==> config.mk <==
export PLATFORM = ihp-sg13g2
export DESIGN_NAME = hd_arbiter
export DESIGN_NICKNAME = d
export VERILOG_FILES = /design/src/rtl/hd_arbiter.sv
export SDC_FILE = /design/constraint.sdc
export NUM_CORES = 1
export LEC_CHECK = 0
export ABC_AREA = 1
export BUFFER_PORTS_ARGS = -buffer_cell sg13g2_buf_2
export CAP_MARGIN = 20
export CORE_ASPECT_RATIO = 1.2
export CORE_MARGIN = 20
export CORE_UTILIZATION = 40
export DETAILED_ROUTE_END_ITERATION = 10
export HOLD_SLACK_MARGIN = 0.05
export PLACE_DENSITY_LB_ADDON = 0.12
export SLEW_MARGIN = 20
export SYNTH_ARGS = -nofsm -noshare
export SYNTH_HDL_FRONTEND = slang
export SYNTH_SLANG_ARGS = --single-unit
==> constraint.sdc <==
create_clock -name clk -period 1 [get_ports clk]
set_input_delay 0.1 -clock clk [delete_from_list [all_inputs] [get_ports clk]]
set_output_delay 0.1 -clock clk [all_outputs]
set_load 0.02 [all_outputs]
==> src/rtl/hd_arbiter.sv <==
`default_nettype none
// ============================================================================
// Module   : hd_arbiter
// Purpose  : Shares one HD access port between the BIOS loader and the CPU.
//            The BIOS has exclusive access while active; after that the two
//            requesters alternate round-robin.
// Revision : 1.0 - initial release
// ============================================================================
module hd_arbiter #(
  parameter int ADDR_W = 32,
  parameter int DATA_W = 32,
  parameter int HD_LAT = 2
) (
  input  logic              clk,
  input  logic              reset,
  input  logic              bios_active,
  input  logic              req0,
  input  logic              we0,
  input  logic [ADDR_W-1:0] addr0,
  input  logic [DATA_W-1:0] wdata0,
  input  logic              req1,
  input  logic              we1,
  input  logic [ADDR_W-1:0] addr1,
  input  logic [DATA_W-1:0] wdata1,
  output logic              done0,
  output logic              done1,
  output logic [DATA_W-1:0] rdata,
  output logic [1:0]        owner,
  output logic              cpu_stall,
  output logic              hd_en,
  output logic              hd_we,
  output logic [ADDR_W-1:0] hd_addr,
  output logic [DATA_W-1:0] hd_wdata,
  input  logic [DATA_W-1:0] hd_rdata
);

  typedef enum logic [1:0] {
    S_IDLE   = 2'd0,
    S_ACCESS = 2'd1,
    S_DONE   = 2'd2
  } state_t;

  localparam logic [3:0] C_LAT_LOAD = 4'(HD_LAT - 1);
  localparam logic [1:0] C_OWN_NONE = 2'b00;
  localparam logic [1:0] C_OWN_BIOS = 2'b01;
  localparam logic [1:0] C_OWN_CPU  = 2'b10;

  state_t              state_q, state_d;
  logic                last_q, last_d;
  logic [3:0]          cnt_q, cnt_d;
  logic [1:0]          owner_q, owner_d;
  logic                hd_we_q, hd_we_d;
  logic [ADDR_W-1:0]   hd_addr_q, hd_addr_d;
  logic [DATA_W-1:0]   hd_wdata_q, hd_wdata_d;
  logic [DATA_W-1:0]   rdata_q, rdata_d;
  logic                gnt0_w, gnt1_w;

  // On a tie the requester that was not served last wins; last_q resets to 1
  // so the BIOS takes the very first tie.
  assign gnt0_w = req0 & (bios_active | ~req1 | last_q);
  assign gnt1_w = ~bios_active & req1 & (~req0 | ~last_q);

  always_comb begin
    state_d    = state_q;
    last_d     = last_q;
    cnt_d      = cnt_q;
    owner_d    = owner_q;
    hd_we_d    = hd_we_q;
    hd_addr_d  = hd_addr_q;
    hd_wdata_d = hd_wdata_q;
    rdata_d    = rdata_q;
    case (state_q)
      S_IDLE: begin
        owner_d = C_OWN_NONE;
        if (gnt0_w) begin
          state_d    = S_ACCESS;
          last_d     = 1'b0;
          cnt_d      = C_LAT_LOAD;
          owner_d    = C_OWN_BIOS;
          hd_we_d    = we0;
          hd_addr_d  = addr0;
          hd_wdata_d = wdata0;
        end else if (gnt1_w) begin
          state_d    = S_ACCESS;
          last_d     = 1'b1;
          cnt_d      = C_LAT_LOAD;
          owner_d    = C_OWN_CPU;
          hd_we_d    = we1;
          hd_addr_d  = addr1;
          hd_wdata_d = wdata1;
        end
      end
      S_ACCESS: begin
        if (cnt_q == 4'd0) begin
          state_d = S_DONE;
          if (!hd_we_q) rdata_d = hd_rdata;
        end else begin
          cnt_d = cnt_q - 4'd1;
        end
      end
      S_DONE: begin
        state_d = S_IDLE;
        owner_d = C_OWN_NONE;
      end
      default: begin
        state_d = S_IDLE;
        owner_d = C_OWN_NONE;
      end
    endcase
  end

  always_ff @(posedge clk or negedge reset) begin
    if (!reset) begin
      state_q    <= S_IDLE;
      last_q     <= 1'b1;
      cnt_q      <= 4'd0;
      owner_q    <= C_OWN_NONE;
      hd_we_q    <= 1'b0;
      hd_addr_q  <= '0;
      hd_wdata_q <= '0;
      rdata_q    <= '0;
    end else begin
      state_q    <= state_d;
      last_q     <= last_d;
      cnt_q      <= cnt_d;
      owner_q    <= owner_d;
      hd_we_q    <= hd_we_d;
      hd_addr_q  <= hd_addr_d;
      hd_wdata_q <= hd_wdata_d;
      rdata_q    <= rdata_d;
    end
  end

  assign hd_en     = (state_q == S_ACCESS);
  assign done0     = (state_q == S_DONE) && (owner_q == C_OWN_BIOS);
  assign done1     = (state_q == S_DONE) && (owner_q == C_OWN_CPU);
  assign owner     = owner_q;
  assign hd_we     = hd_we_q;
  assign hd_addr   = hd_addr_q;
  assign hd_wdata  = hd_wdata_q;
  assign rdata     = rdata_q;
  assign cpu_stall = req1 & ~done1;

endmodule
`default_nettype wire

Word level (Yosys, flattened, before mapping)
Cells that the tools add are included.
Widths: inputs -> output; s select.
{ "classes": {"n_addsub": 1, "n_eq_ne": 7, "n_mux": 19, "bitwise": 13, "n_reduce_logical": 10} }
{ "ops": {"columns": ["operator", "n"], "rows": [
  ["$mux 32", 4],
  ["$mux 4", 3],
  ["$mux 2", 5],
  ["$pmux 2 s2", 2],
  ["$pmux 4 s2", 1],
  ["$not 1->1", 6],
  ["$reduce_and 3->1", 2],
  ["$and 1x1->1", 4],
  ["$eq 2x1->1 const B", 2],
  ["$eq 2x2->1 const B", 2],
  ["$logic_not 4->1", 1],
  ["$mux 1", 4],
  ["$reduce_and 2->1", 2],
  ["$reduce_bool 2->1", 2],
  ["$sub 4x1->4 const B", 1],
  ["$ne 3x3->1 const B", 1],
  ["$or 1x1->1", 3],
  ["$logic_and 1x1->1", 2],
  ["$logic_not 2->1", 1],
  ["$ne 2x1->1 const B", 1],
  ["$ne 2x2->1 const B", 1]
]} }
{ "word_totals": {"register_bits": 106, "input_bits": 167, "wordCells": 58} }

Depth between registers and ports, before layout
Gate-level depths: netlist of the first run.
{ "depth": {"word_depth": 6, "depth_mapped": 10, "mapped_depth_nobuf": 7} }

Worst setup path before layout of the first run
OpenSTA, ideal clock, no wires.
{ "synth_timing": {"path_kind": "register -> register", "startpoint": "register state_q[0]", "endpoint": "register rdata_q[10] (netlist: rdata[10])", "arrival_time_ps": 799, "path_slack_ps": 75, "stages_incl_launch_ff": 9, "path_cell_list": "dfrbpq_1 -> inv_2 -> nor2_2 -> nand2b_2 -> nor2_2 -> buf_8 -> buf_8 -> nand2_2 -> o21ai_1"} }
{ "synth_via": {"elab_chain_cells": 2} }
{ "synth_lines": {"columns": ["element", "line_no", "rtl"], "rows": [
  ["from (decl)", "48", "state_t state_q, state_d;"],
  ["from (signal assigned)", "123", "state_q <= state_d;"],
  ["$eq 2x1->1", null, null],
  ["via hd_en", "30", "output logic hd_en,"],
  ["$reduce_and 3->1 (no source line)", null, null],
  ["to (signal assigned)", "130", "rdata_q <= rdata_d;"],
  ["to (decl)", "55", "logic [DATA_W-1:0] rdata_q, rdata_d;"]
]} }
The timed path passes the listed nets, and every way through them passes these cells.
A chain may end at the register's enable or synchronous reset.

Worst setup path in the final report of the first run
{ "layout_timing": {"startpoint": "register cnt_q[0]", "endpoint": "register rdata_q[17] (netlist: rdata[17])"} }
{ "layout_via": {"elab_chain_cells": 2} }
{ "layout_lines": {"columns": ["element", "line_no", "rtl"], "rows": [
  ["from (decl)", "50", "logic [3:0] cnt_q, cnt_d;"],
  ["from (signal assigned)", "125", "cnt_q <= cnt_d;"],
  ["$logic_not 4->1", "94", "if (cnt_q == 4'd0) begin"],
  ["$reduce_and 3->1 (no source line)", null, null]
]} }
No other way between the ends.

==> run summary, run 1 <==
Status -> finished with violations
Failing checks -> max-fanout violations
CP cell instances -> nor2_2 -> nand3_1 -> nor2_2 -> buf_8 -> buf_8 -> nand2_1 -> o21ai_1
Cell variety after synth -> 20
Root Driver -> buf_8
Design Power -> 20000 uW
Area delta synth->final -> 49.61%
Critical path's slowest cell -> dfrbpq_2
Final min period -> 985.3 ps
Clock Path Buffers -> 2
Syn nets -> 921
CP Data Required Time -> 1150 ps
Num tapcells -> 0
Critical path's largest stage delay -> 180 ps
Relative slew slack -> 90.28%
1st-iter DRT viols -> 237
Final cycle utilization of the critical path -> 98.53%
Setup CP Type -> flip-flop to flip-flop
Vias -> 5896
Largest family of logic cells by synthesized area -> simple AND/OR/NAND/NOR gates
GP Congestion -> 0.5980
Critical Path Fanout Max -> 8
Crit. End Element -> flip-flop
Critical Path Start Type -> flip-flop
Synth area leaders -> dfrbpq_1 (50%), nand2_1 (16%), nand3_1 (12%), inv_1 (9.0%), buf_8 (4.1%)
Setup repair after global routing missed its margin -> yes
Cells after Synth -> 754
Routed Antenna Nets -> 0
CTS H-tree depth -> 4
Ant. Diodes -> 0
Inserted Clock Buffers -> 17
Antenna violations before repair -> 0
Most frequent cells after synthesis -> nand2_1 (228), inv_1 (171), nand3_1 (135), dfrbpq_1 (106), o21ai_1 (36)
Register area -> 0.005200 mm^2
Die width -> 187.0 um
Worst-path clk slew -> 30 ps
Leak -> 0.7100 uW
Chip height -> 216.3 um
Drc violations -> 0
Io pins -> 270
Vias in the first global route -> 6121
Multi-input gate area -> 0.003533 mm^2
Final wirelength -> 28.77 mm
Primary FF master, synth -> dfrbpq_1
Clock Sinks -> 106
Hold Path Class -> input pin to flip-flop
PD cells -> 1290 mW/mm^2
Number of port buffers -> 269
Slew @ Worst Pin -> 243.8 ps
Final HPWL DP -> 22.10 mm
Largest net degree at the start of global routing -> 17
Yosys top cell by area -> dfrbpq_1
DR vias/cell -> 5.001
Max-cap violations -> 0
CTS tree -> done
Fill cells -> 1339
DR WL/cell -> 24.40 um
Multiplexer share of the synthesized area -> 0%
Yosys warns -> 1
First-pass GRT wire length -> 41.93 mm
Xor/xnor cell area share of the yosys netlist -> 0.1400%
Most frequent cell after synthesis -> nand2_1
Max-fanout violation count -> 1
Row cnt -> 45
Initial Util -> 41.62%
DRT Pass-1 Iters -> 4
Layout cell share with drive strength beyond 1 -> 32.32%
Smallest hold slack -> 61.60 ps
Simple-gate area share of the yosys netlist -> 30.51%
GRT overflow -> 0
Max IR drop VDD -> 16.28 mV
Seq cells post-synth -> 106
Slew Limit Fails -> 0
Gr usage total -> 9.207%
Layout Nets -> 1342
Worst Path Arrival -> 1140 ps
Skew final -> 8.666 ps
Final hold vios -> 0
Mean Syn Cell Area -> 13.75 um^2
Post-synthesis sequential area ratio -> 50.10%
Total core area -> 0.02490 mm^2
Fmax -> 1.015 GHz
Die area -> 0.04044 mm^2
Post-Syn Area -> 0.01037 mm^2
Compound-cell area share of the yosys netlist -> 3.326%
Top cell type's share of synthesized area -> 50.10%
Endpoints failing setup -> 0
Worst skew pair latency -> 300 ps
-- power by group --
part           total, uW  switching, uW  internal, uW
Clock               3620           1210          2410
Sequential          9290            662          8630
Combinational       7080           3880          3200
Total              20000           5750         14200
-- final cells by class --
cell class	instances	area share, %
inverter	173	6.119
clock inverter	6	0.2106
sequential	106	33.53
clock buffer	17	4.832
timing repair buffer	447	32.53
multi-input combinational	430	22.78
-- path summary, 6_finish.rpt --
path / cells after the start / from / end / slack [ps]
hold / removal: 5 / addr1[11] / hd_addr[11] / 60
max in group asynchronous: 3 / reset / hd_wdata[27] / 530
setup reg to reg: 7 / cnt_q[0] / rdata[17] / 10
hold reg to reg: 2 / cnt_q[3] / cnt_q[3] / 270
min in group asynchronous: 1 / reset / hd_addr[24] / 80
setup / recovery: 7 / cnt_q[0] / rdata[17] / 10
-- per-stage QoR --
stage	TNS, ps	worst slack, ps	instances	cell area [um^2]	util, %
global route	-140.2	-56.00	1179	15510	62.27
floorplan	0	74.94	754	10370	-
global placement	-1154	-55.14	1080	13280	53.33
finish	0	14.72	1179	15510	62.27
CTS	0	4.794	1176	15260	61.30
detailed placement	-1380	-57.18	1080	13280	53.33
-- timing repair --
| item | CTS | global route |
|---|---|---|
| resized for setup | 4 | 41 |
| pin swaps | 0 | 6 |
| hold buffers | 73 | 0 |
| setup buffers | 0 | 3 |
| hold endpoints to repair | 73 | 0 |
| setup endpoints to repair | 11 | 79 |
-- metal layers --
metal | vias up | wire [um] | GRT usage, %
Metal2 | 2575 | 15050 | 22.32
Metal1 | 3187 | - | -
Metal4 | 4 | 841 | 0.3108
Metal3 | 130 | 12870 | 14.85
Metal5 | - | 10 | 0
-- logic make-up (layout without fill, tap and decap cells) --
family	Yosys count	after routing
xor+xnor	1	1
buf+inv	218	643
flops	106	106
simple gates	391	391
compound gates	38	38
-- registers in the layout, summed over array words and instances (netlist names) --
name      cells
hd_addr      32
hd_we         1
state_q       2
last_q        1
cnt_q         4
rdata        32
owner         2
hd_wdata     32
-- cells in the final DEF (no fill, tap or decap) --
cell	synthesis	routed
dfrbpq_1	106	102
nor2_1	6	4
nand2b_2	1	1
nand2b_1	1	1
nor2b_1	1	1
buf_16	0	19
nand3_1	135	135
inv_1	171	177
inv_2	1	1
inv_4	1	1
o21ai_1	36	36
a21oi_1	2	2
nand2_1	228	227
buf_4	9	13
nor2_2	4	6
nor4_1	1	1
nand2_2	14	15
dfrbpq_2	0	4
dlygate4sd3_1	0	73
buf_2	9	296
buf_1	9	38
buf_8	18	25
xor2_1	1	1
-- worst max-delay path: cells and delay by family (launching register included) --
| kind | cells | cell delay, ps |
|---|---|---|
| AND/OR/NAND/NOR | 4 | 370 |
| flip-flops | 1 | 180 |
| buffers and inverters | 2 | 210 |
| AO/OA/AOI/OAI | 1 | 70 |
(Power assumes the default switching activity.)
==> run 2: changes to the inputs <==
- CORE_MARGIN: 20 -> 25
==> run 2 against run 1 <==
Effect of this change:
- the run still ends with max-fanout violations unresolved
- non-clock buffer count is 20 higher
- wire length barely moved
- sequential cell count unchanged
- via count hardly changed
- sequential share of layout area fell by 0.68 points
- core utilization decreased by 0.099 points
- setup slack improved by 1.1 ps
- final cell count rose by 1.7%
- largest power group unchanged
==> run summary, run 2 (synthesis gave the netlist of run 1 again) <==
Status -> finished with violations
Failing checks -> max-fanout violations
Gr usage total -> 8.395% (-0.81 points)
Endpoints failing setup -> 0 (unchanged)
Num tapcells -> 0 (unchanged)
Final HPWL DP -> 22.89 mm (+3.6%)
Critical path's slowest cell -> dfrbpq_2
DR WL Metal3 -> 12.68 mm (-1.4%)
Multi-input gate area -> 0.003587 mm^2 (+1.5%)
Register area -> 0.005200 mm^2 (unchanged)
First-pass GRT wire length -> 42.02 mm (+0.22%)
Clock Sinks -> 106 (unchanged)
Final cycle utilization of the critical path -> 98.42% (-0.11 points)
Vias in the first global route -> 6058 (-1.0%)
Row cnt -> 46 (+2.2%)
CTS tree -> done
Drc violations -> 0 (unchanged)
Die width -> 197.0 um (+5.3%)
Layout Nets -> 1362 (+1.5%)
Antenna violations before repair -> 0 (unchanged)
Most frequent cells in the layout -> buf_2 (296), nand2_1 (214), inv_1 (176), nand3_1 (135), dfrbpq_1 (102)
Final wirelength -> 28.79 mm (about the same)
Metal4 WL -> 693 um (-18%)
PD cells -> 1264 mW/mm^2 (-2.0%)
Layout cell share with drive strength beyond 1 -> 32.44% (+0.13 points)
Root Driver -> buf_8
Area delta synth->final -> 52.69%
Vias -> 5899 (+0.051%)
CP Data Required Time -> 1180 ps (+30 ps)
Largest net degree at the start of global routing -> 17 (unchanged)
Die area -> 0.04458 mm^2 (+10%)
Final WS setup -> 15.84 ps (+1.122 ps)
Worst Path Arrival -> 1160 ps (+20 ps)
Commonest non-fill, non-tap cell in the layout -> buf_2
Routed Antenna Nets -> 0 (unchanged)
Critical Path Start Type -> flip-flop
Relative slew slack -> 92.27% (+2.0 points)
Final hold vios -> 0 (unchanged)
Chip height -> 226.3 um (+4.6%)
Finished Core Util -> 62.17% (-0.099 points)
WL Metal2 -> 15.41 mm (+2.4%)
Crit. End Element -> flip-flop
CP cell instances -> nor2_2 -> nand3_1 -> nor2_2 -> buf_8 -> buf_1 -> buf_1 -> o21ai_1
Setup CP Type -> flip-flop to flip-flop
Io pins -> 270 (unchanged)
Max-fanout violation count -> 1 (unchanged)
Skew final -> 14.24 ps (+5.572 ps)
Initial Util -> 40.72% (-0.90 points)
Max IR drop VDD -> 32.03 mV (+97%)
DR vias/cell -> 4.920 (-1.6%)
Critical path's largest stage delay -> 190 ps (about the same)
Clock Path Buffers -> 2 (unchanged)
DR WL/cell -> 24.01 um (-1.6%)
1st-iter DRT viols -> 258 (+8.9%)
Leak -> 0.7374 uW (+3.9%)
Worst slack, placed -> -37.58 ps (+19.60 ps)
Number of port buffers -> 269 (unchanged)
Worst-path clk slew -> 30 ps (about the same)
CTS H-tree depth -> 4 (unchanged)
GP Congestion -> 0.5816 (-2.7%)
Setup repair after global routing missed its margin -> yes
CP bufs+invs -> 3 (+1)
Ant. Diodes -> 0 (unchanged)
Fmax -> 1.016 GHz (+0.11%)
Max-cap violations -> 0 (unchanged)
Slew Limit Fails -> 0 (unchanged)
CP top delay family -> simple AND/OR/NAND/NOR gates
Worst skew pair latency -> 300 ps (about the same)
Inserted Clock Buffers -> 17 (unchanged)
Total core area -> 0.02546 mm^2 (+2.2%)
Slew @ Worst Pin -> 193.9 ps (-49.82 ps)
DRT Pass-1 Iters -> 4 (unchanged)
Fill cells -> 1334 (-0.37%)
Final min period -> 984.2 ps (-1.122 ps)
DR top layer -> Metal4
Hold Path Class -> input pin to flip-flop
Critical Path Fanout Max -> 6 (-2)
GRT overflow -> 0 (unchanged)
## run 2: cell types whose count changed in the layout (fill, tap and decap cells not counted), sizes merged
cell         change
dlygate4sd3     +19
buf              +1
## run 2: final cells by class
type	instances	share of cell area, %
clock inverters	6	0.2064
clock buffers	17	4.735
flip-flops and latches	106	32.86
multi-input cells	430	22.66
inverters	173	6.053
repair buffers	467	33.49
## run 2: worst paths after layout
path                       cells past startpoint  slack (ps)     endpoint  startpoint
max in group asynchronous                      4         190    rdata[29]       reset
min in group asynchronous                      2         440  hd_wdata[5]       reset
min reg2reg                                    2         280     cnt_q[3]    cnt_q[3]
min                                            5          60   hd_addr[1]    addr1[1]
max                                            7          20    rdata[15]    cnt_q[1]
max reg2reg                                    7          20    rdata[15]    cnt_q[1]
## run 2: repair_timing
item / 4_1_cts / 5_1_grt
resized for setup: 3 / 46
endpoints found under the setup margin: 10 / 73
pin swaps: 0 / 7
hold buffers: 86 / 6
setup buffers: 0 / 8
hold endpoints to repair: 86 / 7
## run 2: per-layer routing
metal   vias up  track usage (%)
Metal1     3230                -
Metal2     2569            21.01
Metal3      100            13.24
Metal4        0           0.1882
Metal5        -                0
## run 2: worst reg2reg max path: stages, from the launching register on
cell      delay [ps]
dfrbpq_2         190
nor2_2            50
nand3_1          120
nor2_2           160
buf_8            120
buf_1             90
buf_1             80
o21ai_1           60
## run 2: stage by stage
| step | cell area, um^2 | total power (uW) | setup TNS (ps) | instances | hold WS, ps |
|---|---|---|---|---|---|
| 2_1_floorplan | 10370 | 12980 | 0 | 754 | 192.7 |
| 3_3_place_gp | 13210 | 15910 | 0 | 1075 | 263.3 |
| 3_5_place_dp | 13210 | 15940 | -169.8 | 1076 | 269.0 |
| 4_1_cts | 15400 | 19870 | 0 | 1185 | 50.25 |
| 5_1_grt | 15830 | 21050 | -588.0 | 1199 | 50.88 |
| 6_report | 15830 | 20010 | 0 | 1199 | 62.46 |
## run 2: power breakdown
group	switching, uW	internal [uW]
clock network	1240	2410
logic	3890	3180
registers	659	8630
total	5790	14200
==> run 3: changes to the inputs <==
- GPL_TIMING_DRIVEN: default -> 0
==> run 3 against run 2 <==
Effect of this change:
- the flow finishes with violations (max-fanout violations, negative setup slack)
- global-route usage increased by 1.2 points
- sequential power hardly changed
- sequential share of layout area fell by 2.8 points
- combinational power up 22%
- power is 8.0% higher
- clock-buffer cell count is the same
- clock power barely moved
- maximum frequency shrank 4.7%
- register-to-register slack worse by 50 ps
- final cell count increased by 2.8%
- clock skew decreased by 2.2 ps
- first-iteration DRC count grew 15%
==> run summary, run 3 (synthesis gave the netlist of run 1 again) <==
WL Metal2 -> 17.67 mm (+15%)
Commonest non-fill, non-tap cell in the layout -> buf_2
DR WL/cell -> 26.53 um (+10%)
Gr usage total -> 9.558% (+1.2 points)
Critical Path Fanout Max -> 8 (+2)
Status -> finished with violations
Vias in the first global route -> 6445 (+6.4%)
Final cycle utilization of the critical path -> 103.3% (+4.8 points)
Setup repair after global routing missed its margin -> yes
Post-Layout Cell Count -> 1233 (+2.8%)
Io pins -> 270 (unchanged)
Cells after DPL -> 1082 (+0.56%)
DR WL Metal3 -> 13.92 mm (+9.7%)
Critical Path Start Type -> flip-flop
Layout Nets -> 1396 (+2.5%)
Antenna violations before repair -> 0 (unchanged)
Ant. Diodes -> 0 (unchanged)
First-pass GRT wire length -> 47.20 mm (+12%)
Final hold vios -> 0 (unchanged)
Total core area -> 0.02546 mm^2 (unchanged)
Setup TNS -> -187.9 ps (-187.9 ps)
Final WS setup -> -32.61 ps (-48.45 ps)
Hold_sp -> wdata1[11]
DRT Pass-1 Iters -> 4 (unchanged)
Row cnt -> 46 (unchanged)
Critical path's largest stage delay -> 190 ps (about the same)
Final min period -> 1033 ps (+48.45 ps)
Crit. End Element -> flip-flop
Hold Path Class -> input pin to flip-flop
Worst reg2reg path startpoint -> last_q
Clock Path Buffers -> 2 (unchanged)
Leak -> 0.6835 uW (-7.3%)
CP Data Required Time -> 1180 ps (about the same)
Initial Util -> 40.72% (unchanged)
Max IR drop VDD -> 20.42 mV (-36%)
Relative slew slack -> 89.81% (-2.5 points)
CTS tree -> done
Slew Limit Fails -> 0 (unchanged)
Skew final -> 12.00 ps (-2.240 ps)
PD cells -> 1249 mW/mm^2 (-1.2%)
Worst Path Arrival -> 1210 ps (+50 ps)
Die width -> 197.0 um (unchanged)
Largest net degree at the start of global routing -> 17 (unchanged)
Critical Path Start -> last_q
Layout cell share with drive strength beyond 1 -> 35.44% (+3.0 points)
Failing checks -> max-fanout violations, negative setup slack
Max-cap violations -> 0 (unchanged)
Endpoints failing setup -> 17 (+17)
Vias -> 6262 (+6.2%)
Root Driver -> buf_8
Chip height -> 226.3 um (unchanged)
Drc violations -> 0 (unchanged)
1st-iter DRT viols -> 297 (+15%)
Clock Sinks -> 106 (unchanged)
CP bufs+invs -> 5 (+2)
Inserted Clock Buffers -> 17 (unchanged)
DR vias/cell -> 5.079 (+3.2%)
Max-fanout violation count -> 1 (unchanged)
GP Congestion -> 0.5837 (+0.36%)
Most frequent cells in the layout -> buf_2 (277), nand2_1 (186), inv_1 (175), nand3_1 (135), dfrbpq_1 (101)
Fmax -> 0.9684 GHz (-4.7%)
Critical path's slowest cell -> dfrbpq_2
Slew @ Worst Pin -> 255.5 ps (+61.57 ps)
Area delta synth->final -> 66.92%
GRT overflow -> 0 (unchanged)
Final wirelength -> 32.72 mm (+14%)
Setup CP Type -> flip-flop to flip-flop
Smallest hold slack -> 63.99 ps (+1.538 ps)
Design Power -> 21600 uW (+8.0%)
Worst skew pair latency -> 300 ps (about the same)
CTS H-tree depth -> 4 (unchanged)
CP dominant cell by count -> nand2_2
Final HPWL DP -> 24.65 mm (+7.7%)
Die area -> 0.04458 mm^2 (unchanged)
Routed Antenna Nets -> 0 (unchanged)
Worst-path clk slew -> 30 ps (about the same)
CP cell instances -> inv_4 -> nand2_2 -> nand2_2 -> nand2_2 -> buf_8 -> buf_16 -> buf_16 -> buf_16 -> nand2_2 -> nand3_1 -> nand2_1
Num tapcells -> 0 (unchanged)
CP top delay family -> buffers and inverters
Number of port buffers -> 268 (-0.37%)
Metal4 WL -> 1.126 mm (+62%)
==> run 3: changes by cell type in the layout (fill, tap and decap cells not counted), moves of 12 or more <==
| cell | previous run | this run |
|---|---|---|
| buf_16 | 19 | 44 |
| buf_1 | 45 | 61 |
| buf_8 | 23 | 35 |
| nand2_2 | 28 | 56 |
| buf_2 | 296 | 277 |
| nand2_1 | 214 | 186 |
==> run 3: path summary, 6_finish.rpt <==
kind | end | slack (ps) | cells past startpoint
worst max-delay path | hd_we | -30 | 11
worst min-delay path | hd_wdata[11] | 60 | 5
worst max register to register | hd_we | -30 | 11
worst min register to register | cnt_q[3] | 270 | 2
max in group asynchronous | hd_wdata[1] | 110 | 5
min in group asynchronous | rdata[24] | 160 | 2
==> run 3: layer usage <==
| metal | track usage [%] | up-vias | share of wire [%] |
|---|---|---|---|
| Metal1 | - | 3309 | - |
| Metal2 | 24.67 | 2800 | 54 |
| Metal3 | 14.43 | 153 | 43 |
| Metal4 | 0.2773 | 0 | 3.4 |
| Metal5 | 0 | - | 0 |
==> run 3: report_power, final <==
| part | switching [uW] | internal, uW | total, uW |
|---|---|---|---|
| combinational | 4340 | 4290 | 8630 |
| clock | 1260 | 2410 | 3680 |
| sequential | 661 | 8630 | 9290 |
| total | 6270 | 15300 | 21600 |
==> run 3: timing repair <==
| item | 4_1_cts | 5_1_grt |
|---|---|---|
| setup endpoints to repair | 99 | 96 |
| hold endpoints to repair | 92 | 0 |
| setup buffers | 31 | 15 |
| resized for setup | 110 | 98 |
| hold buffers | 93 | 0 |
| pin swaps | 10 | 42 |
==> run 3: worst reg2reg max path, stage by stage, from the launching register on <==
cell and delay, ps:
dfrbpq_2 190, inv_4 30, nand2_2 40, nand2_2 70, nand2_2 80, buf_8 90, buf_16 80, buf_16 80
buf_16 80, nand2_2 30, nand3_1 90, nand2_1 50
==> run 3: layout make-up <==
class / count / area (um^2)
sequential: 106 / 5202
timing repair buffer: 459 / 5706
inverter: 173 / 963.4
buffer: 42 / 956.2
multi-input combinational: 430 / 3692
clock inverter: 6 / 32.66
clock buffer: 17 / 749.3
fill: 1240 / 8154
==> run 3: through the flow <==
stage	setup slack (ps)	instance area [um^2]	utilization (%)
floorplan	74.94	10370	-
global placement	-736.7	12800	50.27
detailed placement	-571.0	13230	51.98
CTS	-48.74	16490	64.79
global route	-121.2	17300	67.97
finish	-32.61	17300	67.97
